This design was run with modified .lib files in place of the original ASAP7 PDK's. Gate delays, capacitances and power were changed (see the excerpt below), so these are not the results of the original ASAP7. The PDK's .lef, .gds and wire RC files are unchanged.

===== src/rtl/sat_sweep_ctrl.sv =====
// sat_sweep_ctrl: steps the GPS core through a satellite range, loading phase and dwelling per satellite.
// Optional SYNC timeout with sticky err_out is enabled by defining SWEEP_TIMEOUT_EN.
module sat_sweep_ctrl #(
  parameter int SYNC_TIMEOUT = 65535,
  parameter int DWELL_W      = 10
) (
  input  logic               clk_in,
  input  logic               rst_in_n,
  input  logic               sweep_en_in,
  input  logic               loop_in,
  input  logic [4:0]         first_sat_in,
  input  logic [4:0]         last_sat_in,
  input  logic [DWELL_W-1:0] dwell_in,
  input  logic [15:0]        ca_phase_base_in,
  input  logic [15:0]        ca_phase_step_in,
  input  logic               code_phase_done_in,
  input  logic               epoch_in,
  output logic               core_ena_out,
  output logic [4:0]         n_sat_out,
  output logic               ca_phase_start_out,
  output logic [15:0]        ca_phase_out,
  output logic               busy_out,
  output logic               sweep_done_out,
  output logic               err_out
);
  typedef enum logic [2:0] {IDLE, LOAD, SYNC, DWELL, NEXT, DONE} state_t;
  state_t state, nxt;
  logic [4:0] first_s, last_s, sat_nxt;
  logic [15:0] base_s, step_s, phase_nxt;
  logic [DWELL_W-1:0] dwell_s, dwell_max, cnt, cnt_nxt;
  logic start, reload, adv, timeout;
  assign dwell_max = (dwell_s == '0) ? DWELL_W'(1) : dwell_s;
  always_ff @(posedge clk_in or negedge rst_in_n)
    if (!rst_in_n) state <= IDLE;
    else state <= nxt;
  // abort (sweep_en low) overrides every other transition
  always_comb begin
    nxt = state;
    case (state)
      IDLE:    nxt = sweep_en_in ? LOAD : IDLE;
      LOAD:    nxt = SYNC;
      SYNC:    nxt = code_phase_done_in ? DWELL : (timeout ? NEXT : SYNC);
      DWELL:   nxt = (epoch_in && cnt + 1'b1 == dwell_max) ? NEXT : DWELL;
      NEXT:    nxt = (n_sat_out == last_s) ? DONE : LOAD;
      DONE:    nxt = loop_in ? LOAD : IDLE;
      default: nxt = IDLE;
    endcase
    if (!sweep_en_in) nxt = IDLE;
  end
  always_comb begin
    start     = state == IDLE && nxt == LOAD;
    reload    = state == DONE && nxt == LOAD;
    adv       = state == NEXT && nxt == LOAD;
    sat_nxt   = start ? first_sat_in : reload ? first_s : adv ? n_sat_out + 5'd1 : n_sat_out;
    phase_nxt = start ? ca_phase_base_in : reload ? base_s : adv ? ca_phase_out + step_s : ca_phase_out;
    cnt_nxt   = (state == DWELL && nxt == DWELL) ? cnt + DWELL_W'(epoch_in) : '0;
  end
  always_ff @(posedge clk_in or negedge rst_in_n)
    if (!rst_in_n) begin
      core_ena_out       <= 1'b0;
      busy_out           <= 1'b0;
      ca_phase_start_out <= 1'b0;
      sweep_done_out     <= 1'b0;
      n_sat_out          <= '0;
      ca_phase_out       <= '0;
      cnt                <= '0;
      first_s            <= '0;
      last_s             <= '0;
      dwell_s            <= '0;
      base_s             <= '0;
      step_s             <= '0;
    end else begin
      core_ena_out       <= nxt != IDLE;
      busy_out           <= nxt != IDLE;
      ca_phase_start_out <= nxt == LOAD;
      sweep_done_out     <= nxt == DONE;
      n_sat_out          <= sat_nxt;
      ca_phase_out       <= phase_nxt;
      cnt                <= cnt_nxt;
      if (start) begin
        first_s <= first_sat_in;
        last_s  <= last_sat_in;
        dwell_s <= dwell_in;
        base_s  <= ca_phase_base_in;
        step_s  <= ca_phase_step_in;
      end
    end
`ifdef SWEEP_TIMEOUT_EN
  localparam int TW = $clog2(SYNC_TIMEOUT + 1);
  logic [TW-1:0] tcnt;
  assign timeout = state == SYNC && !code_phase_done_in && tcnt == TW'(SYNC_TIMEOUT - 1);
  always_ff @(posedge clk_in or negedge rst_in_n)
    if (!rst_in_n) begin
      tcnt    <= '0;
      err_out <= 1'b0;
    end else begin
      tcnt    <= (state == SYNC && nxt == SYNC) ? tcnt + 1'b1 : '0;
      err_out <= start ? 1'b0 : (err_out | (timeout && nxt == NEXT));
    end
`else
  assign timeout = SYNC_TIMEOUT < 0;
  assign err_out = 1'b0;
`endif
endmodule


===== config.mk =====
export PLATFORM = asap7
export DESIGN_NAME = sat_sweep_ctrl
export DESIGN_NICKNAME = d
export VERILOG_FILES = /design/src/rtl/sat_sweep_ctrl.sv
export SDC_FILE = /design/constraint.sdc
export NUM_CORES = 1
export LEC_CHECK = 0
export BC_NLDM_LIB_FILES = /design/modified/asap7sc7p5t_AO_RVT_FF_nldm_211120.lib /design/modified/asap7sc7p5t_INVBUF_RVT_FF_nldm_220122.lib /design/modified/asap7sc7p5t_OA_RVT_FF_nldm_211120.lib /design/modified/asap7sc7p5t_SIMPLE_RVT_FF_nldm_211120.lib /design/modified/asap7sc7p5t_SEQ_RVT_FF_nldm_220123.lib
export BUFFER_PORTS_ARGS = -buffer_cell BUFx2_ASAP7_75t_R
export CORE_ASPECT_RATIO = 1.1
export CORE_MARGIN = 1.5
export CORE_UTILIZATION = 56
export CORNER = BC
export DETAILED_ROUTE_END_ITERATION = 6
export PLACE_DENSITY = 0.89
export RECOVER_POWER = 100
export SETUP_SLACK_MARGIN = 15.0
export SYNTH_ARGS = -nofsm -noshare
export SYNTH_HDL_FRONTEND = slang
export SYNTH_SLANG_ARGS = --single-unit

===== constraint.sdc =====
# times in ps, capacitances in fF
create_clock -name clk_in -period 730 [get_ports clk_in]
set_input_delay 73 -clock clk_in [delete_from_list [all_inputs] [get_ports clk_in]]
set_output_delay 73 -clock clk_in [all_outputs]
set_load 0.5 [all_outputs]

===== asap7_excerpts/config.mk =====
# Some lines of asap7/config.mk
# A value set with ?= is a default, which the design's own settings replace.
export DONT_USE_CELLS          = *x1p*_ASAP7* *xp*_ASAP7*
export DONT_USE_CELLS          += SDF* ICG*
export PLACE_DENSITY ?= 0.60
export MIN_ROUTING_LAYER       ?= M2
export MIN_CLK_ROUTING_LAYER   ?= M4
export MAX_ROUTING_LAYER       ?= M7

===== asap7_excerpts/tech.lef =====
# Some lines of asap7/lef/asap7_tech_1x_201209.lef
LAYER M2
  TYPE ROUTING ;
  DIRECTION HORIZONTAL ;
  WIDTH 0.018 ;
  PITCH 0.045 0.036 ;
END M2
LAYER M3
  TYPE ROUTING ;
  DIRECTION VERTICAL ;
  PITCH 0.036 ;
  WIDTH 0.018 ;
END M3
LAYER M4
  TYPE ROUTING ;
  DIRECTION HORIZONTAL ;
  PITCH 0.048 ;
  WIDTH 0.024 ;
END M4
LAYER M5
  TYPE ROUTING ;
  DIRECTION VERTICAL ;
  PITCH 0.048 ;
  WIDTH 0.024 ;
END M5
LAYER M6
  TYPE ROUTING ;
  DIRECTION HORIZONTAL ;
  PITCH 0.064 ;
  WIDTH 0.032 ;
END M6
LAYER M7
  TYPE ROUTING ;
  DIRECTION VERTICAL ;
  PITCH 0.064 ;
  WIDTH 0.032 ;
  TYPE ROUTING ;
  DIRECTION VERTICAL ;
END M7
# Some lines of asap7/lef/asap7sc7p5t_28_R_1x_220121a.lef
SITE asap7sc7p5t
  CLASS CORE ;
  SIZE 0.054 BY 0.270 ;
END asap7sc7p5t

===== asap7_excerpts/setRC.tcl =====
# Some lines of asap7/setRC.tcl
# kohm/um and fF/um, for estimates until the routed wires are extracted.
set_layer_rc -layer M2 -resistance 4.62311E-02 -capacitance 1.84542E-01
set_layer_rc -layer M3 -resistance 3.63251E-02 -capacitance 1.53955E-01
set_layer_rc -layer M4 -resistance 2.03083E-02 -capacitance 1.89434E-01
set_layer_rc -layer M5 -resistance 1.93005E-02 -capacitance 1.71593E-01
set_layer_rc -layer M6 -resistance 1.18619E-02 -capacitance 1.76146E-01
set_layer_rc -layer M7 -resistance 1.25311E-02 -capacitance 1.47030E-01
set_wire_rc -signal -resistance 3.23151E-02 -capacitance 1.73323E-01
set_wire_rc -clock -resistance 5.13971E-02 -capacitance 1.44549E-01

===== asap7_excerpts/modified/cells.lib =====
/* modified .lib: these are not the original PDK's values */
/* Excerpt of the modified library that the flow read. It holds, for a selection of cell families,
   the type with the most total area after synthesis of run 1. Some cells of the worst setup path
   after layout of run 1 are included. Some of that path's arcs have their delay table, with only
   the index points near the path's slews and loads. Where several tables fit an arc's edges, the
   slowest sets its delay; tables that set no delay on this path are left out. The other tables are
   samples, cut to their first index points. Units and nominal conditions, the same in each file,
   are given once. Everything else is left out. */
/* /design/modified/asap7sc7p5t_AO_RVT_FF_nldm_211120.lib (modified) */
library (asap7sc7p5t_AO_RVT_FF_nldm_211120) {
  delay_model : table_lookup;
  capacitive_load_unit (1,ff);
  leakage_power_unit : "1pW";
  time_unit : "1ps";
  voltage_unit : "1V";
  nom_voltage : 0.77;
  lu_table_template (delay_template_7x7_x1) {
    variable_1 : input_net_transition;
    variable_2 : total_output_net_capacitance;
  }
  power_lut_template (power_template_7x7_x1) {
    variable_1 : input_transition_time;
    variable_2 : total_output_net_capacitance;
  }
  cell (AO21x1_ASAP7_75t_R) {
    area : 0.08748;
    leakage_power () {
      value : 63.9718;
    }
    pin (Y) {
      direction : output;
      function : "(A1 * A2) + (B)";
      internal_power () {
        related_pin : "B";
        when : "(!A1 * !A2)";
        rise_power (power_template_7x7_x1) {
          index_1 ("5, 10, 20");
          index_2 ("0.72, 1.44");
          values ( \
            "0.176879, 0.185201", \
            "0.168386, 0.175234", \
            "0.163414, 0.16962" \
          );
        }
      }
    }
    pin (A1) {
      direction : input;
      capacitance : 0.694409;
    }
    pin (A2) {
      direction : input;
      capacitance : 0.710274;
    }
    pin (B) {
      direction : input;
      capacitance : 0.710599;
    }
  }
  cell (AO221x1_ASAP7_75t_R) {
    area : 0.1458;
    pin (Y) {
      direction : output;
      function : "(A1 * A2) + (B1 * B2) + (C)";
      timing () {
        related_pin : "C";
        timing_sense : positive_unate;
        timing_type : combinational;
        when : "(A1 * !A2 * !B1 * !B2)";
        cell_rise (delay_template_7x7_x1) {
          index_1 ("10, 20");
          index_2 ("0.72, 1.44");
          values ( \
            "22.3653, 25.6753", \
            "26.4836, 29.7872" \
          );
        }
      }
    }
    pin (A1) {
      direction : input;
      capacitance : 0.587326;
    }
    pin (A2) {
      direction : input;
      capacitance : 0.549037;
    }
    pin (B1) {
      direction : input;
      capacitance : 0.638887;
    }
    pin (B2) {
      direction : input;
      capacitance : 0.602096;
    }
    pin (C) {
      direction : input;
      capacitance : 0.598541;
    }
  }
}
/* /design/modified/asap7sc7p5t_INVBUF_RVT_FF_nldm_220122.lib (modified) */
library (asap7sc7p5t_INVBUF_RVT_FF_nldm_211120) {
  lu_table_template (delay_template_7x7_x1) {
    variable_1 : input_net_transition;
    variable_2 : total_output_net_capacitance;
  }
  cell (BUFx2_ASAP7_75t_R) {
    area : 0.0729;
    leakage_power () {
      value : 86.9786;
    }
    pin (Y) {
      direction : output;
      function : "A";
      timing () {
        related_pin : "A";
        timing_sense : positive_unate;
        timing_type : combinational;
        cell_fall (delay_template_7x7_x1) {
          index_1 ("5, 10, 20, 40");
          index_2 ("5.76, 11.52, 23.04, 46.08, 92.16");
          values ( \
            "17.8673, 24.254, 36.636, 61.2773, 110.488", \
            "19.3488, 25.7335, 38.1292, 62.7623, 111.973", \
            "22.2348, 28.5807, 40.9696, 65.619, 114.835", \
            "26.8469, 33.2761, 45.6809, 70.31, 119.528" \
          );
        }
      }
    }
    pin (A) {
      direction : input;
      capacitance : 0.565501;
    }
  }
  cell (INVx1_ASAP7_75t_R) {
    area : 0.04374;
    leakage_power () {
      value : 26.093;
    }
    pin (Y) {
      direction : output;
      function : "!A";
      timing () {
        related_pin : "A";
        timing_sense : negative_unate;
        timing_type : combinational;
        cell_rise (delay_template_7x7_x1) {
          index_1 ("40, 80");
          index_2 ("5.76, 11.52, 23.04");
          values ( \
            "29.9964, 44.9631, 74.5215", \
            "40.3792, 58.4996, 88.1623" \
          );
        }
      }
    }
    pin (A) {
      direction : input;
      capacitance : 0.690553;
    }
  }
}
/* /design/modified/asap7sc7p5t_OA_RVT_FF_nldm_211120.lib (modified) */
library (asap7sc7p5t_OA_RVT_FF_nldm_211120) {
  lu_table_template (delay_template_7x7_x1) {
    variable_1 : input_net_transition;
    variable_2 : total_output_net_capacitance;
  }
  cell (OA211x2_ASAP7_75t_R) {
    area : 0.11664;
    leakage_power () {
      value : 107.673;
    }
    pin (Y) {
      direction : output;
      function : "(A1 * B * C) + (A2 * B * C)";
      timing () {
        related_pin : "A2";
        timing_sense : positive_unate;
        timing_type : combinational;
        cell_rise (delay_template_7x7_x1) {
          index_1 ("80, 160");
          index_2 ("1.44, 2.88");
          values ( \
            "41.1036, 44.8197", \
            "49.7115, 53.6064" \
          );
        }
      }
    }
    pin (A1) {
      direction : input;
      capacitance : 0.454579;
    }
    pin (A2) {
      direction : input;
      capacitance : 0.479152;
    }
    pin (B) {
      direction : input;
      capacitance : 0.367094;
    }
    pin (C) {
      direction : input;
      capacitance : 0.375699;
    }
  }
}
/* /design/modified/asap7sc7p5t_SIMPLE_RVT_FF_nldm_211120.lib (modified) */
library (asap7sc7p5t_SIMPLE_RVT_FF_nldm_250407) {
  lu_table_template (delay_template_7x7) {
    variable_1 : input_net_transition;
    variable_2 : total_output_net_capacitance;
  }
  power_lut_template (power_template_7x7) {
    variable_1 : input_transition_time;
    variable_2 : total_output_net_capacitance;
  }
  cell (AND2x2_ASAP7_75t_R) {
    area : 0.08748;
    cell_leakage_power : 75.8533;
    leakage_power () {
      value : 75.8533;
    }
    pin (Y) {
      direction : output;
      function : "(A * B)";
    }
    pin (A) {
      direction : input;
      capacitance : 0.639046;
    }
    pin (B) {
      direction : input;
      capacitance : 0.652022;
    }
  }
  cell (AND4x1_ASAP7_75t_R) {
    area : 0.10206;
    pin (Y) {
      direction : output;
      function : "(A * B * C * D)";
      timing () {
        related_pin : "D";
        timing_sense : positive_unate;
        timing_type : combinational;
        cell_fall (delay_template_7x7) {
          index_1 ("10, 20, 40");
          index_2 ("5.76, 11.52");
          values ( \
            "28.6449, 43.3686", \
            "32.0349, 46.7733", \
            "36.9958, 51.7366" \
          );
        }
      }
    }
    pin (A) {
      direction : input;
      capacitance : 0.743077;
    }
    pin (B) {
      direction : input;
      capacitance : 0.693661;
    }
    pin (C) {
      direction : input;
      capacitance : 0.691685;
    }
    pin (D) {
      direction : input;
      capacitance : 0.711963;
    }
  }
  cell (MAJx2_ASAP7_75t_R) {
    area : 0.13122;
    cell_leakage_power : 129.735;
    leakage_power () {
      value : 129.735;
    }
    pin (Y) {
      direction : output;
      function : "(A * B) + (A * C) + (B * C)";
      timing () {
        related_pin : "A";
        timing_sense : positive_unate;
        timing_type : combinational;
        cell_rise (delay_template_7x7) {
          index_1 ("5, 10");
          index_2 ("1.44, 2.88, 5.76");
          values ( \
            "19.9275, 23.0106, 28.2848", \
            "21.6594, 24.7377, 29.9991" \
          );
        }
      }
    }
    pin (A) {
      direction : input;
      capacitance : 0.752501;
    }
    pin (B) {
      direction : input;
      capacitance : 1.4258;
    }
    pin (C) {
      direction : input;
      capacitance : 1.22785;
    }
  }
  cell (NAND2x1_ASAP7_75t_R) {
    area : 0.08748;
    cell_leakage_power : 54.7671;
    leakage_power () {
      value : 54.7671;
    }
    pin (Y) {
      direction : output;
      function : "(!A) + (!B)";
      timing () {
        related_pin : "A";
        timing_sense : negative_unate;
        timing_type : combinational;
        cell_rise (delay_template_7x7) {
          index_1 ("5, 10, 20");
          index_2 ("0.72, 1.44, 2.88");
          values ( \
            "8.68553, 10.9281, 15.2872", \
            "10.5213, 12.7772, 17.166", \
            "13.7696, 16.4538, 21.0157" \
          );
        }
      }
    }
    pin (A) {
      direction : input;
      capacitance : 1.20846;
    }
    pin (B) {
      direction : input;
      capacitance : 1.21022;
    }
  }
  cell (NOR2x1_ASAP7_75t_R) {
    area : 0.08748;
    cell_leakage_power : 66.057;
    leakage_power () {
      value : 66.057;
    }
    pin (Y) {
      direction : output;
      function : "(!A * !B)";
      timing () {
        related_pin : "A";
        timing_sense : negative_unate;
        timing_type : combinational;
        cell_rise (delay_template_7x7) {
          index_1 ("5, 10, 20");
          index_2 ("0.72, 1.44");
          values ( \
            "7.34494, 9.38989", \
            "8.66425, 10.7745", \
            "10.3639, 12.8799" \
          );
        }
      }
    }
    pin (A) {
      direction : input;
      capacitance : 1.1657;
    }
    pin (B) {
      direction : input;
      capacitance : 1.18148;
    }
  }
  cell (OR3x1_ASAP7_75t_R) {
    area : 0.08748;
    cell_leakage_power : 70.6225;
    leakage_power () {
      value : 70.6225;
    }
    pin (Y) {
      direction : output;
      function : "(A) + (B) + (C)";
    }
    pin (A) {
      direction : input;
      capacitance : 0.758286;
    }
    pin (B) {
      direction : input;
      capacitance : 0.711297;
    }
    pin (C) {
      direction : input;
      capacitance : 0.749671;
    }
  }
  cell (OR5x1_ASAP7_75t_R) {
    area : 0.11664;
    pin (Y) {
      direction : output;
      function : "(A) + (B) + (C) + (D) + (E)";
      timing () {
        related_pin : "D";
        timing_sense : positive_unate;
        timing_type : combinational;
        cell_fall (delay_template_7x7) {
          index_1 ("10, 20, 40");
          index_2 ("1.44, 2.88, 5.76");
          values ( \
            "60.4157, 69.263, 83.8892", \
            "63.2592, 72.1015, 86.7305", \
            "68.1077, 76.9989, 91.6413" \
          );
        }
      }
    }
    pin (A) {
      direction : input;
      capacitance : 0.658114;
    }
    pin (B) {
      direction : input;
      capacitance : 0.606074;
    }
    pin (C) {
      direction : input;
      capacitance : 0.60375;
    }
    pin (D) {
      direction : input;
      capacitance : 0.604221;
    }
    pin (E) {
      direction : input;
      capacitance : 0.651513;
    }
  }
  cell (TIEHIx1_ASAP7_75t_R) {
    area : 0.04374;
    cell_leakage_power : 1.107;
    leakage_power () {
      value : 1.107;
    }
    pin (H) {
      direction : output;
      function : "1";
    }
  }
  cell (XNOR2x2_ASAP7_75t_R) {
    area : 0.16038;
    cell_leakage_power : 131.21;
    leakage_power () {
      value : 131.21;
    }
    pin (Y) {
      direction : output;
      function : "(A * B) + (!A * !B)";
      internal_power () {
        related_pin : "B";
        rise_power (power_template_7x7) {
          index_1 ("5, 10");
          index_2 ("1.44, 2.88, 5.76");
          values ( \
            "2.30627, 2.34266, 2.37355", \
            "2.28424, 2.31845, 2.35123" \
          );
        }
      }
    }
    pin (A) {
      direction : input;
      capacitance : 1.11471;
    }
    pin (B) {
      direction : input;
      capacitance : 1.04477;
    }
  }
  cell (XOR2x2_ASAP7_75t_R) {
    area : 0.16038;
    pin (Y) {
      direction : output;
      function : "(A * !B) + (!A * B)";
      timing () {
        related_pin : "B";
        timing_sense : non_unate;
        timing_type : combinational;
        cell_rise (delay_template_7x7) {
          index_1 ("20, 40, 80");
          index_2 ("1.44, 2.88");
          values ( \
            "31.4711, 34.383", \
            "36.387, 39.286", \
            "43.5532, 46.4561" \
          );
        }
      }
    }
    pin (A) {
      direction : input;
      capacitance : 1.0257;
    }
    pin (B) {
      direction : input;
      capacitance : 1.11419;
    }
  }
}
/* /design/modified/asap7sc7p5t_SEQ_RVT_FF_nldm_220123.lib (modified) */
library (asap7sc7p5t_SEQ_RVT_FF_nldm_220123) {
  lu_table_template (delay_template_7x7) {
    variable_1 : input_net_transition;
    variable_2 : total_output_net_capacitance;
  }
  power_lut_template (passive_power_template_7x1) {
    variable_1 : input_transition_time;
  }
  cell (DFFASRHQNx1_ASAP7_75t_R) {
    area : 0.37908;
    leakage_power () {
      value : 141.097;
    }
    pin (QN) {
      direction : output;
      function : "IQN";
      timing () {
        related_pin : "CLK";
        timing_sense : non_unate;
        timing_type : rising_edge;
        cell_fall (delay_template_7x7) {
          index_1 ("10, 20, 40");
          index_2 ("2.88, 5.76, 11.52");
          values ( \
            "48.7774, 58.5041, 74.1947", \
            "51.6101, 61.3373, 77.0251", \
            "55.7891, 65.5242, 81.2216" \
          );
        }
      }
    }
    pin (CLK) {
      direction : input;
      capacitance : 0.639003;
      internal_power () {
        when : "(!D * !RESETN * !SETN * !QN)";
        rise_power (passive_power_template_7x1) {
          index_1 ("5, 10");
          values ( \
            "0.545235, 0.537346" \
          );
        }
      }
    }
    pin (D) {
      direction : input;
      capacitance : 0.791755;
    }
    pin (RESETN) {
      direction : input;
      capacitance : 1.01969;
    }
    pin (SETN) {
      direction : input;
      capacitance : 1.47886;
    }
    ff (IQN,IQNN) {
      clear : "!SETN";
      clocked_on : "CLK";
      next_state : "!D";
      preset : "!RESETN";
    }
  }
}

The following results are with the modified .lib, not the original.
# Yosys cells after proc, flatten, opt, wreduce, memory -nomap -nowiden
# Index checks and enable logic that the tools add are counted.
# W data, S select, Z words.
classes:
  add_sub_neg: 4
  eq_ne: 10
  mux: 14
  n_reduce_logical: 9
op_table:
  columns: ["operator", "n"]
  rows:
  - ["$mux W16", 3]
  - ["$mux W10", 2]
  - ["$pmux W3 S6", 1]
  - ["$add A16 B16 Y16", 1]
  - ["$mux W5", 3]
  - ["$add A10 B1 Y10", 1]
  - ["$add A10 B1 Y10 const B", 1]
  - ["$eq A10 B10 Y1", 1]
  - ["$logic_not A10 Y1", 1]
  - ["$eq A3 B2 Y1 const B", 3]
  - ["$eq A3 B3 Y1 const B", 3]
  - ["$mux W3", 3]
  - ["$eq A3 B1 Y1 const B", 2]
  - ["$reduce_bool A3 Y1", 2]
  - ["$add A5 B1 Y5 const B", 1]
  - ["$eq A5 B5 Y1", 1]
  - ["$logic_and A1 B1 Y1", 5]
  - ["$logic_not A3 Y1", 1]
  - ["$mux W1", 2]
word_totals:
  reg_bits: 89
  inputBits: 58
  out_inout_bits: 26

# Depth between registers and ports, before layout
# Gate-level depths: netlist of run 1.
logic_depth:
  ltp_word: 12
  depth_mapped: 14

# Least setup slack after synthesis of run 1
# OpenSTA, ideal clock, no wires.
synth_timing:
  path_type: "flip-flop to flip-flop"
  start: "register cnt[0]"
  end: "register ca_phase_out[14]"
  setup_ps: 15.4
  t_arrival_ps: 465.2
  setup_slack_ps: 249.4
  stages_incl_launch_ff: 15
  n_path_buf: 4
  cell_sequence: "DFFASRHQNx1 BUFx6f OR5x1 BUFx2 NOR2x1 XNOR2x2 OR5x1 OR4x1 AND4x1 BUFx6f OR3x2 INVx1 BUFx3 OA21x2 AO32x2"
synth_via:
  elab_chain_len: 10
synth_rtl:
  columns: ["item", "line", "text"]
  rows:
  - ["start: declaration", "30", "logic [DWELL_W-1:0] dwell_s, dwell_max, cnt, cnt_nxt;"]
  - ["start signal: assignment", "79", "cnt <= cnt_nxt;"]
  - ["$add A10 B1 Y10 (*)", "43", "DWELL: nxt = (epoch_in && cnt + 1'b1 == dwell_max) ? NEXT : DWELL;"]
  - ["$eq A10 B10 Y1 (*)", "43", null]
  - ["$logic_and A1 B1 Y1 (*)", "43", null]
  - ["$mux W3 (*)", "43", null]
  - ["$pmux W3 S6 (*)", "39", "case (state)"]
  - ["$mux W3 (*)", "48", "if (!sweep_en_in) nxt = IDLE;"]
  - ["via nxt[1]", "27", "state_t state, nxt;"]
  - ["$eq A3 B1 Y1 (*)", "51, 52, 53", null]
  - ["$logic_and A1 B1 Y1", "52", "reload = state == DONE && nxt == LOAD;"]
  - ["$mux W16 (2 in a row)", "55", "phase_nxt = start ? ca_phase_base_in : reload ? base_s : adv ? ca_phase_out + step_s : ca_phase_out;"]
  - ["end signal: assignment", "78", "ca_phase_out <= phase_nxt;"]
  - ["end: declaration", "21", "output logic [15:0] ca_phase_out,"]
# The timed path passes the listed nets; every way through them passes the cells marked *.
# A chain may end at the register's enable or synchronous reset.

# Worst setup path in the final report of run 1
layout_timing:
  start: "register cnt[0]"
  end: "register n_sat_out[0]"
layout_via:
  elab_chain_len: 10
layout_rtl:
  columns: ["item", "line", "text"]
  rows:
  - ["$add A10 B1 Y10 (*)", "43", null]
  - ["$eq A10 B10 Y1 (*)", "43", null]
  - ["$logic_and A1 B1 Y1 (*)", "43", null]
  - ["$mux W3 (*)", "43", null]
  - ["$pmux W3 S6 (*)", "39", null]
  - ["$mux W3 (*)", "48", null]
  - ["$eq A3 B1 Y1 (*)", "51, 52, 53", null]
  - ["$logic_and A1 B1 Y1", "52", null]
  - ["$mux W5 (2 in a row)", "54", "sat_nxt = start ? first_sat_in : reload ? first_s : adv ? n_sat_out + 5'd1 : n_sat_out;"]
  - ["end signal: assignment", "77", "n_sat_out <= sat_nxt;"]
  - ["end: declaration", "19", "output logic [4:0] n_sat_out,"]
# Every way passes the cells marked *; elsewhere a longest branch is shown, timed or not.

# Cells and area after synthesis of run 1, for the excerpt's cell types
synth_cell_usage:
  columns: ["cell", "n", "total_area_um2"]
  rows:
  - ["DFFASRHQNx1", 89, 33.738]
  - ["AO21x1", 77, 6.736]
  - ["XNOR2x2", 33, 5.293]
  - ["NOR2x1", 52, 4.549]
  - ["OA211x2", 30, 3.499]
  - ["BUFx2", 41, 2.989]
  - ["XOR2x2", 18, 2.887]
  - ["INVx1", 54, 2.362]
  - ["AND2x2", 26, 2.274]
  - ["NAND2x1", 26, 2.274]
  - ["OR3x1", 17, 1.487]
  - ["MAJx2", 8, 1.050]
  - ["AND4x1", 9, 0.919]
  - ["AO221x1", 6, 0.875]
  - ["OR5x1", 6, 0.700]
  - ["TIEHIx1", 1, 0.044]
  - ["types not in the excerpt (24)", 107, 13.180]
  - ["total", 600, 84.856]

# Slew, load and delay along the final worst setup path of run 1
# Extracted parasitics: loads include the wires, and delays are computed at the effective capacitance, not at the whole load.
layout_path_start:
  path_type: "flip-flop to flip-flop"
  launch_clk_at_ps: 45.0
layout_path_arcs:
  columns: ["cell", "arc", "edges", "input_wire_delay_ps", "input_transition_ps", "load_cap_fF", "cell_delay_ps", "out_arrival_ps"]
  rows:
  - ["DFFASRHQNx1", "CLK->QN", "rise->fall", 0.0, 20.2, 10.65, 74.3, 119.3]
  - ["OR5x1", "E->Y", "fall->fall", 0.9, 67.8, 0.86, 66.9, 187.1]
  - ["BUFx2", "A->Y", "fall->fall", 0.1, 21.5, 12.85, 29.2, 216.5]
  - ["XOR2x2", "B->Y", "fall->rise", 2.5, 35.3, 2.04, 36.4, 255.4]
  - ["AOI221x1", "A1->Y", "rise->fall", 0.1, 12.9, 1.12, 24.3, 279.9]
  - ["OR5x1", "D->Y", "fall->fall", 0.2, 32.4, 1.58, 67.1, 347.1]
  - ["OR4x1", "D->Y", "fall->fall", 0.1, 28.0, 0.83, 50.2, 397.4]
  - ["AND4x1", "D->Y", "fall->fall", 0.1, 18.9, 6.74, 33.7, 431.2]
  - ["OR3x2", "A->Y", "fall->fall", 0.9, 41.4, 0.57, 52.9, 485.0]
  - ["BUFx2", "A->Y", "fall->fall", 0.0, 14.6, 26.31, 39.3, 524.3]
  - ["INVx1", "A->Y", "fall->rise", 6.2, 71.3, 17.01, 68.5, 599.0]
  - ["OA211x2", "A2->Y", "rise->rise", 1.5, 111.7, 0.73, 42.6, 643.2]
  - ["AO221x1", "C->Y", "rise->rise", 0.1, 19.6, 0.99, 27.5, 670.8]
layout_path_end:
  t_arrival_ps: 670.9
  required_time_ps: 762.2
  setup_slack_ps: 91.3

The following results are with the modified .lib, not the original.
==> impl_metrics.yaml, run 1 <==
outcome:
  outcome: "finished, violations left"
  violations: "max-capacitance violations, max-slew violations"
cts:
  cts_made_buffers: 9
  cts.sinks: 89
  clk_latency_ps: 46
  cts_max_level: 3
  post-cts-setup-buffers: 0
  cts_root_buf: "BUFx4"
  cts.hold.buffers_added: 0
  cts.clk_slew.worst_paths_ps: 21
  cts_resized: 0
  cts.path.max_buffers: 2
  cts_tree: "built"
finish:
  finish.instance_area_um2: 96.3
  drive_above_1_share_pct: 35.6
  fin_nets: 798
  diodes: 0
  syn2layout_area_growth_pct: 13.5
logic_synthesis:
  yosys-top-cells-count: "89 x DFFASRHQNx1, 77 x AO21x1, 54 x INVx1, 52 x NOR2x1, 41 x BUFx2"
  synth_fa_ha_area_share_pct: 1.96
  yosysMostFrequentCell: "DFFASRHQNx1"
  ys_ff_latch: 89
  synth_xor_area_share_pct: 9.64
  synth_comb_area_leader: "compound AO/OA/AOI/OAI gates"
  ys_types: 40
  synthFlopType: "DFFASRHQNx1"
  yosys-top-cells-area: "DFFASRHQNx1 40%, AO21x1 7.9%, XNOR2x2 6.2%"
  yosysTopAreaCellShare_pct: 39.8
  async_reset_ff_share_pct: 100
  synthCells: 600
  netlist_area_um2: 84.9
  synth-compound-area-share_pct: 22.5
  syn_avg_cell_area_um2: 0.141
  ys_seq_area_share_pct: 39.8
  synth_warnings: 1
  synth_area_leader_cell: "DFFASRHQNx1"
  yosys.area_share.simple_pct: 18.8
detailed_routing:
  via_per_inst: 7.19
  wl_per_cell_um: 2.01
  drt_first_pass_iters: 4
  dr_wl_m3_um: 880
  routed-wl-m4_um: 175
  first_iter_violations: 176
  antenna_left: 0
  drt_wl_total_um: 1680
  drc_errors: 0
  vias: 6012
  drt-m2-wl_um: 548
setup_path:
  regToRegStartpoint: "cnt[0]"
  r2r-end: "n_sat_out[0]"
  path_class: "reg2reg"
  critPathCaptureType: "flip-flop"
  r2r_cells: 12
  cp-startpoint: "cnt[0]"
  cp.arrival_ps: 671
  cp-endpoint: "n_sat_out[0]"
  cp_data_required_time_ps: 762
  cp_max_fo: 25
  start_kind: "flip-flop"
  r2r_slack_ps: 91
grt:
  groute.usage.overall_pct: 8.84
  overflow: 0
  grt_pass1_vias: 5609
  grt_max_degree: 63
  grt_pass1_wl_um: 2670
floorplanning:
  fp.dieH_um: 15.9
  initial_core_util_pct: 57.1
  die_x_um: 14.7
  core.rowCount: 47
  pin_count: 84
  dieArea_um2: 234
  coreArea_um2: 149
sta:
  clock_skew_ps: 3.84
  fmax_mhz: 1570
  min_period_over_period_pct: 87.5
  slew_headroom_pct: -28.9
  timing.hold.ws_ps: 41.9
  rsz0062_at_grt: "no"
  max_slew.worst_pin.slew_ps: 413
  final_max_slew_viol_count: 103
  period_minus_slack_ps: 639
  hold_viol: 0
  setup_viol: 0
  fin_tns_setup_ps: 0
placement:
  post_dp_cell_area_um2: 94.2
  place_hpwl_um: 1250
  routabilityCongestion: 0.560
  io_buffers: 82
worst_hold_path:
  hold_class: "in2async"
power_and_ir_drop:
  netSwitchingFraction_pct: 26.9
  comb_power_share_pct: 51.8
  clockPowerShare_pct: 14.2
  p_per_area_nw_per_um2: 14600
  netSwitchingPower_w: 0.000379
  p_leak_nw: 43.0
  pwr-share-seq_pct: 34.0
  ir_worst_vdd_uv: 3400
  power.internal_w: 0.00103
flow_run:
  max_cap_viol_count: 1
critical path, cell delays in order (launching register included):
cell	delay [ps]
DFFASRHQNx1	74
OR5x1	67
BUFx2	29
XOR2x2	36
AOI221x1	24
OR5x1	67
OR4x1	50
AND4x1	34
OR3x2	53
BUFx2	39
INVx1	68
OA211x2	43
AO221x1	28
final cells by class:
type	instances	area, um^2
inverter	54	2.36
timing repair buffer	86	6.27
clock buffer	16	2.35
tie	90	3.94
multi-input combinational	407	45.0
tap	94	2.74
fill	721	52.4
sequential	89	33.7
state kept, by name (all words and copies together) (netlist names):
signal and cells:
ca_phase_out 16, ca_phase_start_out 1, busy_out 1, last_s 5, dwell_s 10, state 3, base_s 16, cnt 10
sweep_done_out 1, n_sat_out 5, step_s 16, first_s 5
metal layers:
layer	vias to the layer above	global-route usage, %	part of all wire [%]
M1	2215	-	-
M2	3315	18.7	33
M3	412	19.1	52
M4	70	1.98	10
M5	0	3.06	4.8
M6	0	0	0
M7	-	0	0
power by group through the flow:
stage	clock [W]	combinational, W	sequential [W]
2_1_floorplan	0	0.000670	0.000456
3_3_place_gp	0	0.000712	0.000483
3_5_place_dp	0	0.000722	0.000486
4_1_cts	0.000202	0.000724	0.000477
5_1_grt	0.000207	0.000752	0.000482
6_report	0.000201	0.000729	0.000478
how the worst min path moves through the flow:
stage                             to  slack, ps  cells after the start
after CTS                 dwell_s[3]         42                      2
after global routing      step_s[12]         41                      1
final                     step_s[12]         42                      1
after floorplan            base_s[5]         43                      1
after detailed placement   base_s[5]         45                      1
after global placement    first_s[4]         45                      1
stage by stage:
step                total power (W)  worst slack [ps]  utilization, %  instances
finish                      0.00141              91.3            64.8        836
global route                0.00144              79.5            64.8        836
CTS                         0.00140               126            64.9        836
detailed placement          0.00121               129            63.3        820
global placement            0.00120               141            63.3        820
floorplan                   0.00113               249               -        688
cell usage in the layout, fill, tap and decap left out, drive strengths merged, types with 2 or more instances in the layout:
| master | n |
|---|---|
| AND2 | 26 |
| NOR3 | 5 |
| AO32 | 2 |
| AO31 | 3 |
| OA22 | 15 |
| AND3 | 16 |
| NOR2 | 52 |
| OR3 | 18 |
| OR4 | 3 |
| OAI21 | 11 |
| XOR2 | 18 |
| AOI22 | 2 |
| OR5 | 6 |
| FA | 3 |
| OR2 | 12 |
| DFFASRHQN | 89 |
| AOI21 | 6 |
| AO21 | 79 |
| AOI211 | 2 |
| AO221 | 6 |
| BUF | 102 |
| AND4 | 9 |
| MAJ | 8 |
| OA211 | 30 |
| XNOR2 | 33 |
| OA21 | 10 |
| NAND2 | 26 |
| INV | 54 |
| AO211 | 2 |
| TIEHI | 89 |
logic make-up (layout without fill, tap and decap cells):
kind of cell | Yosys count | after routing
DFF | 89 | 89
xor gates and xnor gates | 51 | 51
and+or+nand+nor | 174 | 174
buffers and inverters | 102 | 156
other | 2 | 90
adders and majority gates | 11 | 11
AOI/OAI and AO/OA | 171 | 171
Note: power is estimated with default switching activity, not from simulation.
==> run 2, diff against run 1 <==
--- a/config.mk
+++ b/config.mk
@@ -5,14 +5,15 @@
 export SDC_FILE = /design/constraint.sdc
 export NUM_CORES = 1
 export LEC_CHECK = 0
+export ABC_CLOCK_PERIOD_IN_PS = 730
 export BC_NLDM_LIB_FILES = /design/modified/asap7sc7p5t_AO_RVT_FF_nldm_211120.lib /design/modified/asap7sc7p5t_INVBUF_RVT_FF_nldm_220122.lib /design/modified/asap7sc7p5t_OA_RVT_FF_nldm_211120.lib /design/modified/asap7sc7p5t_SIMPLE_RVT_FF_nldm_211120.lib /design/modified/asap7sc7p5t_SEQ_RVT_FF_nldm_220123.lib
 export BUFFER_PORTS_ARGS = -buffer_cell BUFx2_ASAP7_75t_R
-export CORE_ASPECT_RATIO = 1.1
+export CORE_ASPECT_RATIO = 1.75
 export CORE_MARGIN = 1.5
 export CORE_UTILIZATION = 56
 export CORNER = BC
 export DETAILED_ROUTE_END_ITERATION = 6
-export PLACE_DENSITY = 0.89
+export PLACE_DENSITY = 0.87
 export RECOVER_POWER = 100
 export SETUP_SLACK_MARGIN = 15.0
 export SYNTH_ARGS = -nofsm -noshare
The following results are with the modified .lib, not the original.
==> run 2 against run 1 <==
The run still ends with max-capacitance violations, max-slew violations unresolved. Setup slack gained 4.0 ps. Non-clock buffer count is the same. Total power down 0.32%. Combinational power is essentially flat. Core utilization up 1.2 points. First-iteration DRC count increased by 3.4%. Global-route usage grew 0.26 points. Count of clock-buffer cells in the layout down 5. Clock power is 4% lower. Largest power group unchanged. Highest routed layer unchanged.
==> impl_metrics.yaml, run 2 (synthesis gave the netlist of run 1 again) <==
outcome:
  outcome: "finished, violations left"
  violations: "max-capacitance violations, max-slew violations"
sta:
  slew_headroom_pct: -13.6
  final_max_slew_viol_count: 92
  hold_viol: 0
  fmax_mhz: 1580
  fin_tns_setup_ps: 0
  clock_skew_ps: 3.91
  period_minus_slack_ps: 635
  max_slew.worst_pin.slew_ps: 363
  min_period_over_period_pct: 86.9
  rsz0062_at_grt: "no"
  setup_viol: 0
detailed_routing:
  routed-wl-m4_um: 157
  antenna_left: 0
  first_iter_violations: 182
  wl_per_cell_um: 2.05
  drc_errors: 0
  drt-m2-wl_um: 513
  dr_wl_m3_um: 1020
  via_per_inst: 6.97
  drt_wl_total_um: 1760
  drt_first_pass_iters: 4
  vias: 5991
finish:
  fin_nets: 798
  final_cells: 860
  largestRegisters: "base_s (16), ca_phase_out (16), step_s (16)"
  layout_common_cells: "89 x DFFASRHQNx1, 89 x TIEHIx1, 86 x BUFx2"
  diodes: 0
  syn2layout_area_growth_pct: 15.1
  drive_above_1_share_pct: 35.6
  finish.instance_area_um2: 97.7
setup_path:
  worst-path-buf-inv: 3
  r2r_cells: 12
  slowest_stage: "DFFASRHQNx1"
  cp-startpoint: "cnt[0]"
  r2r-end: "n_sat_out[0]"
  cp_data_required_time_ps: 763
  cp.depth: 12
  cp_top_family: "simple AND/OR/NAND/NOR gates"
  regToRegStartpoint: "cnt[0]"
  path_cells: "OR5x1 -> BUFx2 -> XOR2x2 -> AOI221x1 -> OR5x1 -> OR4x1 -> AND4x1 -> OR3x2 -> BUFx2 -> INVx1 -> OA211x2 -> AO221x1"
  critPathCaptureType: "flip-flop"
  r2r_slack_ps: 95
  start_kind: "flip-flop"
  cp.arrival_ps: 667
  slowest_delay_ps: 75
  cp-endpoint: "n_sat_out[0]"
  cp_max_fo: 25
  path_class: "reg2reg"
cts:
  cts_tree: "built"
  cts.hold.buffers_added: 0
  clk_latency_ps: 47
  cts_max_level: 3
  post-cts-setup-buffers: 0
  cts.sinks: 89
  cts_made_buffers: 9
  cts_root_buf: "BUFx4"
  cts.path.max_buffers: 2
  cts_resized: 0
  cts.clk_slew.worst_paths_ps: 21
floorplanning:
  core.rowCount: 59
  fp.dieH_um: 19.3
  pin_count: 84
  die_x_um: 12.3
  dieArea_um2: 237
  coreArea_um2: 148
  initial_core_util_pct: 57.4
placement:
  routabilityCongestion: 0.541
  post_dp_cell_area_um2: 95.0
  place_hpwl_um: 1330
  io_buffers: 82
  dp.cells: 844
grt:
  overflow: 0
  grtUsagem2_pct: 17.2
  grt_pass1_vias: 5748
  grtUsagem3_pct: 21.9
  groute.usage.overall_pct: 9.10
  grt_pass1_wl_um: 2810
  grt_max_degree: 55
  m4_usage_pct: 1.91
  busiest_layer: "M3"
worst_hold_path:
  hold_class: "in2reg"
  min_from: "dwell_in[3]"
power_and_ir_drop:
  p_leak_nw: 42.9
  finalPower_w: 0.00140
  ir_worst_vdd_uv: 4610
  p_per_area_nw_per_um2: 14400
flow_run:
  max_cap_viol_count: 1
[run 2: cell count changes in the layout (fill, tap and decap cells not counted), sizes merged]
cell     change
BUF          -5
CKINVDC      +3
INV          +2
[run 2: stage by stage]
stage                     utilization [%]  hold WS [ps]  worst slack (ps)
after floorplan                         -          43.1               249
after global placement               64.2          44.4               141
after detailed placement             64.2          44.9               129
after CTS                            66.2          40.9               126
after global routing                 66.0          39.6              80.7
final                                66.0          41.9              95.3
[run 2: per-layer routing]
layer,vias to the layer above,share of wire (%)
M1,2215,-
M2,3302,29
M3,406,58
M4,68,8.9
M5,0,4.0
M6,0,0
M7,-,0
[run 2: area by class of cell]
cell class	instances	area [um^2]
fill	723	50.3
multi-input combinational	407	45.0
sequential	89	33.7
timing repair buffer	86	6.27
tie	90	3.94
tap	118	3.44
inverter	54	2.36
clock buffer	11	1.79
clock inverter	5	1.17
[run 2: worst reg2reg max path, delay by kind of cell (launching register included)]
kind | cells | stage delay [ps]
flip-flops | 1 | 75
AND/OR/NAND/NOR | 5 | 272
buffers and inverters | 3 | 136
XOR/XNOR | 1 | 40
AO/OA/AOI/OAI | 3 | 97
[run 2: worst min-delay path by stage]
stage | to | slack (ps) | cells past startpoint
floorplan | base_s[5] | 43 | 1
global placement | base_s[5] | 44 | 1
detailed placement | base_s[5] | 45 | 1
CTS | dwell_s[3] | 41 | 2
global route | step_s[11] | 40 | 2
finish | dwell_s[3] | 42 | 2
[run 2: power by group]
part           internal, W  total (W)  switching [W]
combinational     0.000506   0.000731       0.000225
clock             0.000110   0.000193      0.0000831
sequential        0.000393   0.000479      0.0000864
total              0.00101    0.00140       0.000395
==> run 3, diff against run 2 <==
--- a/config.mk
+++ b/config.mk
@@ -9,11 +9,12 @@
 export BC_NLDM_LIB_FILES = /design/modified/asap7sc7p5t_AO_RVT_FF_nldm_211120.lib /design/modified/asap7sc7p5t_INVBUF_RVT_FF_nldm_220122.lib /design/modified/asap7sc7p5t_OA_RVT_FF_nldm_211120.lib /design/modified/asap7sc7p5t_SIMPLE_RVT_FF_nldm_211120.lib /design/modified/asap7sc7p5t_SEQ_RVT_FF_nldm_220123.lib
 export BUFFER_PORTS_ARGS = -buffer_cell BUFx2_ASAP7_75t_R
 export CORE_ASPECT_RATIO = 1.75
-export CORE_MARGIN = 1.5
-export CORE_UTILIZATION = 56
+export CORE_MARGIN = 1
+export CORE_UTILIZATION = 35
 export CORNER = BC
 export DETAILED_ROUTE_END_ITERATION = 6
-export PLACE_DENSITY = 0.87
+export GPL_TIMING_DRIVEN = 0
+export PLACE_DENSITY = 0.63
 export RECOVER_POWER = 100
 export SETUP_SLACK_MARGIN = 15.0
 export SYNTH_ARGS = -nofsm -noshare
The following results are with the modified .lib, not the original.
==> run 3 against run 2 <==
The flow now finishes without violations. Global-route usage decreased by 1.1 points. Cell area rose by 3.6%. Sequential power decreased by 5.0%. Wire length increased by 15%. Largest cell class unchanged. Sequential share of layout area is 1.2 points lower. Register-to-register slack improved by 74 ps. Maximum frequency grew 13%. Clock power is essentially flat. Non-clock buffer count is 46 higher. Total power grew 0.54%. Die area is 31% higher.
==> impl_metrics.yaml, run 3 (synthesis gave the netlist of run 1 again) <==
setup_path:
  cp_max_fo: 10
  cp-endpoint: "n_sat_out[3]"
  r2r-end: "n_sat_out[3]"
  cp-startpoint: "cnt[0]"
  cp_data_required_time_ps: 763
  path_class: "reg2reg"
  critPathCaptureType: "flip-flop"
  cp.arrival_ps: 594
  r2r_slack_ps: 169
  start_kind: "flip-flop"
  regToRegStartpoint: "cnt[0]"
  r2r_cells: 14
finish:
  largestRegisters: "base_s (16), ca_phase_out (16), step_s (16)"
  syn2layout_area_growth_pct: 19.2
  final_util_pct: 42.6
  fill_cells: 1276
  finish.instance_area_um2: 101
  layout_common_cells: "130 x BUFx2, 89 x DFFASRHQNx1, 89 x TIEHIx1"
  diodes: 0
  layout_commonest_cell: "BUFx2"
  fin_nets: 844
  drive_above_1_share_pct: 39.1
power_and_ir_drop:
  p_per_area_nw_per_um2: 13900
  finalPower_w: 0.00141
  ir_worst_vdd_uv: 2690
  p_leak_nw: 45.9
cts:
  cts_root_buf: "BUFx4"
  cts_tree: "built"
  cts_made_buffers: 9
  cts.clk_slew.worst_paths_ps: 20
  clk_latency_ps: 47
  cts_max_level: 3
  cts.sinks: 89
  cts_resized: 0
  post-cts-setup-buffers: 0
  cts.path.max_buffers: 2
  cts.hold.buffers_added: 0
floorplanning:
  die_x_um: 13.8
  dieArea_um2: 311
  fp.dieH_um: 22.6
  core.rowCount: 75
  pin_count: 84
  coreArea_um2: 237
  initial_core_util_pct: 35.8
detailed_routing:
  drc_errors: 0
  first_iter_violations: 166
  antenna_left: 0
  drt_wl_total_um: 2030
  wl_per_cell_um: 2.16
  drt_first_pass_iters: 4
  vias: 6098
  via_per_inst: 6.51
placement:
  io_buffers: 82
  pre_cts_slack_ps: 205
  post_dp_cell_area_um2: 99.7
  place_hpwl_um: 1580
  routabilityCongestion: 0.542
grt:
  overflow: 0
  groute.usage.overall_pct: 8.04
  grt_max_degree: 36
  grt_pass1_wl_um: 3080
  grt_pass1_vias: 5860
sta:
  layout_setup_ws_ps: 169
  slew_headroom_pct: 52.5
  setup_viol: 0
  period_minus_slack_ps: 561
  rsz0062_at_grt: "no"
  min_period_over_period_pct: 76.9
  clock_skew_ps: 3.61
  fmax_mhz: 1780
  max_slew.worst_pin.slew_ps: 152
  hold_viol: 0
  final_max_slew_viol_count: 0
  fin_tns_setup_ps: 0
flow_run:
  max_cap_viol_count: 0
worst_hold_path:
  hold_class: "in2async"
outcome:
  outcome: "finished, final reports clean"
==> run 3: critical path: stages, from the launching register on <==
cell         delay [ps]
DFFASRHQNx1          46
BUFx2                26
OR5x1                75
BUFx2                32
NOR2x1               16
AOI221x1             26
OR5x1                68
OR4x1                49
AND4x1               18
BUFx2                19
OR3x1                65
INVx1                18
BUFx2                25
BUFx2                28
OA22x2               28
==> run 3: layout make-up <==
cell class / count / area, um^2 / share of cell area [%]
Inverter: 54 / 2.36 / 2.33
Clock inverter: 1 / 0.0729 / 0.0720
Multi-Input combinational cell: 407 / 44.9 / 44.4
Timing Repair Buffer: 84 / 6.12 / 6.05
Buffer: 48 / 3.53 / 3.49
Clock buffer: 14 / 2.11 / 2.09
Tie cell: 90 / 3.94 / 3.89
Sequential cell: 89 / 33.7 / 33.3
Tap cell: 150 / 4.37 / 4.32
==> run 3: worst min path at each step <==
stage / startpoint / end / depth (start not counted)
after global placement: base_s[5] / base_s[5] / 1
final: rst_in_n / dwell_s[1] / 1
after floorplan: base_s[5] / base_s[5] / 1
after CTS: rst_in_n / dwell_s[1] / 1
after global routing: rst_in_n / dwell_s[1] / 1
after detailed placement: base_s[5] / base_s[5] / 1
==> run 3: per-stage QoR <==
step	hold slack, ps	instances
final	35.5	937
after global routing	32.6	937
after CTS	36.0	937
after detailed placement	44.9	922
after global placement	44.5	920
after floorplan	43.1	688
==> run 3: report_power, final <==
| group | switching, W | total (W) | leakage (nW) | internal [W] |
|---|---|---|---|---|
| combinational | 0.000251 | 0.000764 | 36.4 | 0.000513 |
| clock | 0.0000736 | 0.000192 | 1.90 | 0.000118 |
| sequential | 0.0000621 | 0.000455 | 7.53 | 0.000393 |
| total | 0.000386 | 0.00141 | 45.9 | 0.00102 |
==> run 3: routing by layer <==
| metal | global-route usage, % | up-vias | wire length, um |
|---|---|---|---|
| M7 | 0 | - | 0 |
| M6 | 0 | 0 | 0 |
| M5 | 3.00 | 0 | 86 |
| M4 | 1.47 | 67 | 98 |
| M3 | 19.2 | 267 | 1170 |
| M2 | 15.0 | 3458 | 670 |
| M1 | - | 2306 | - |
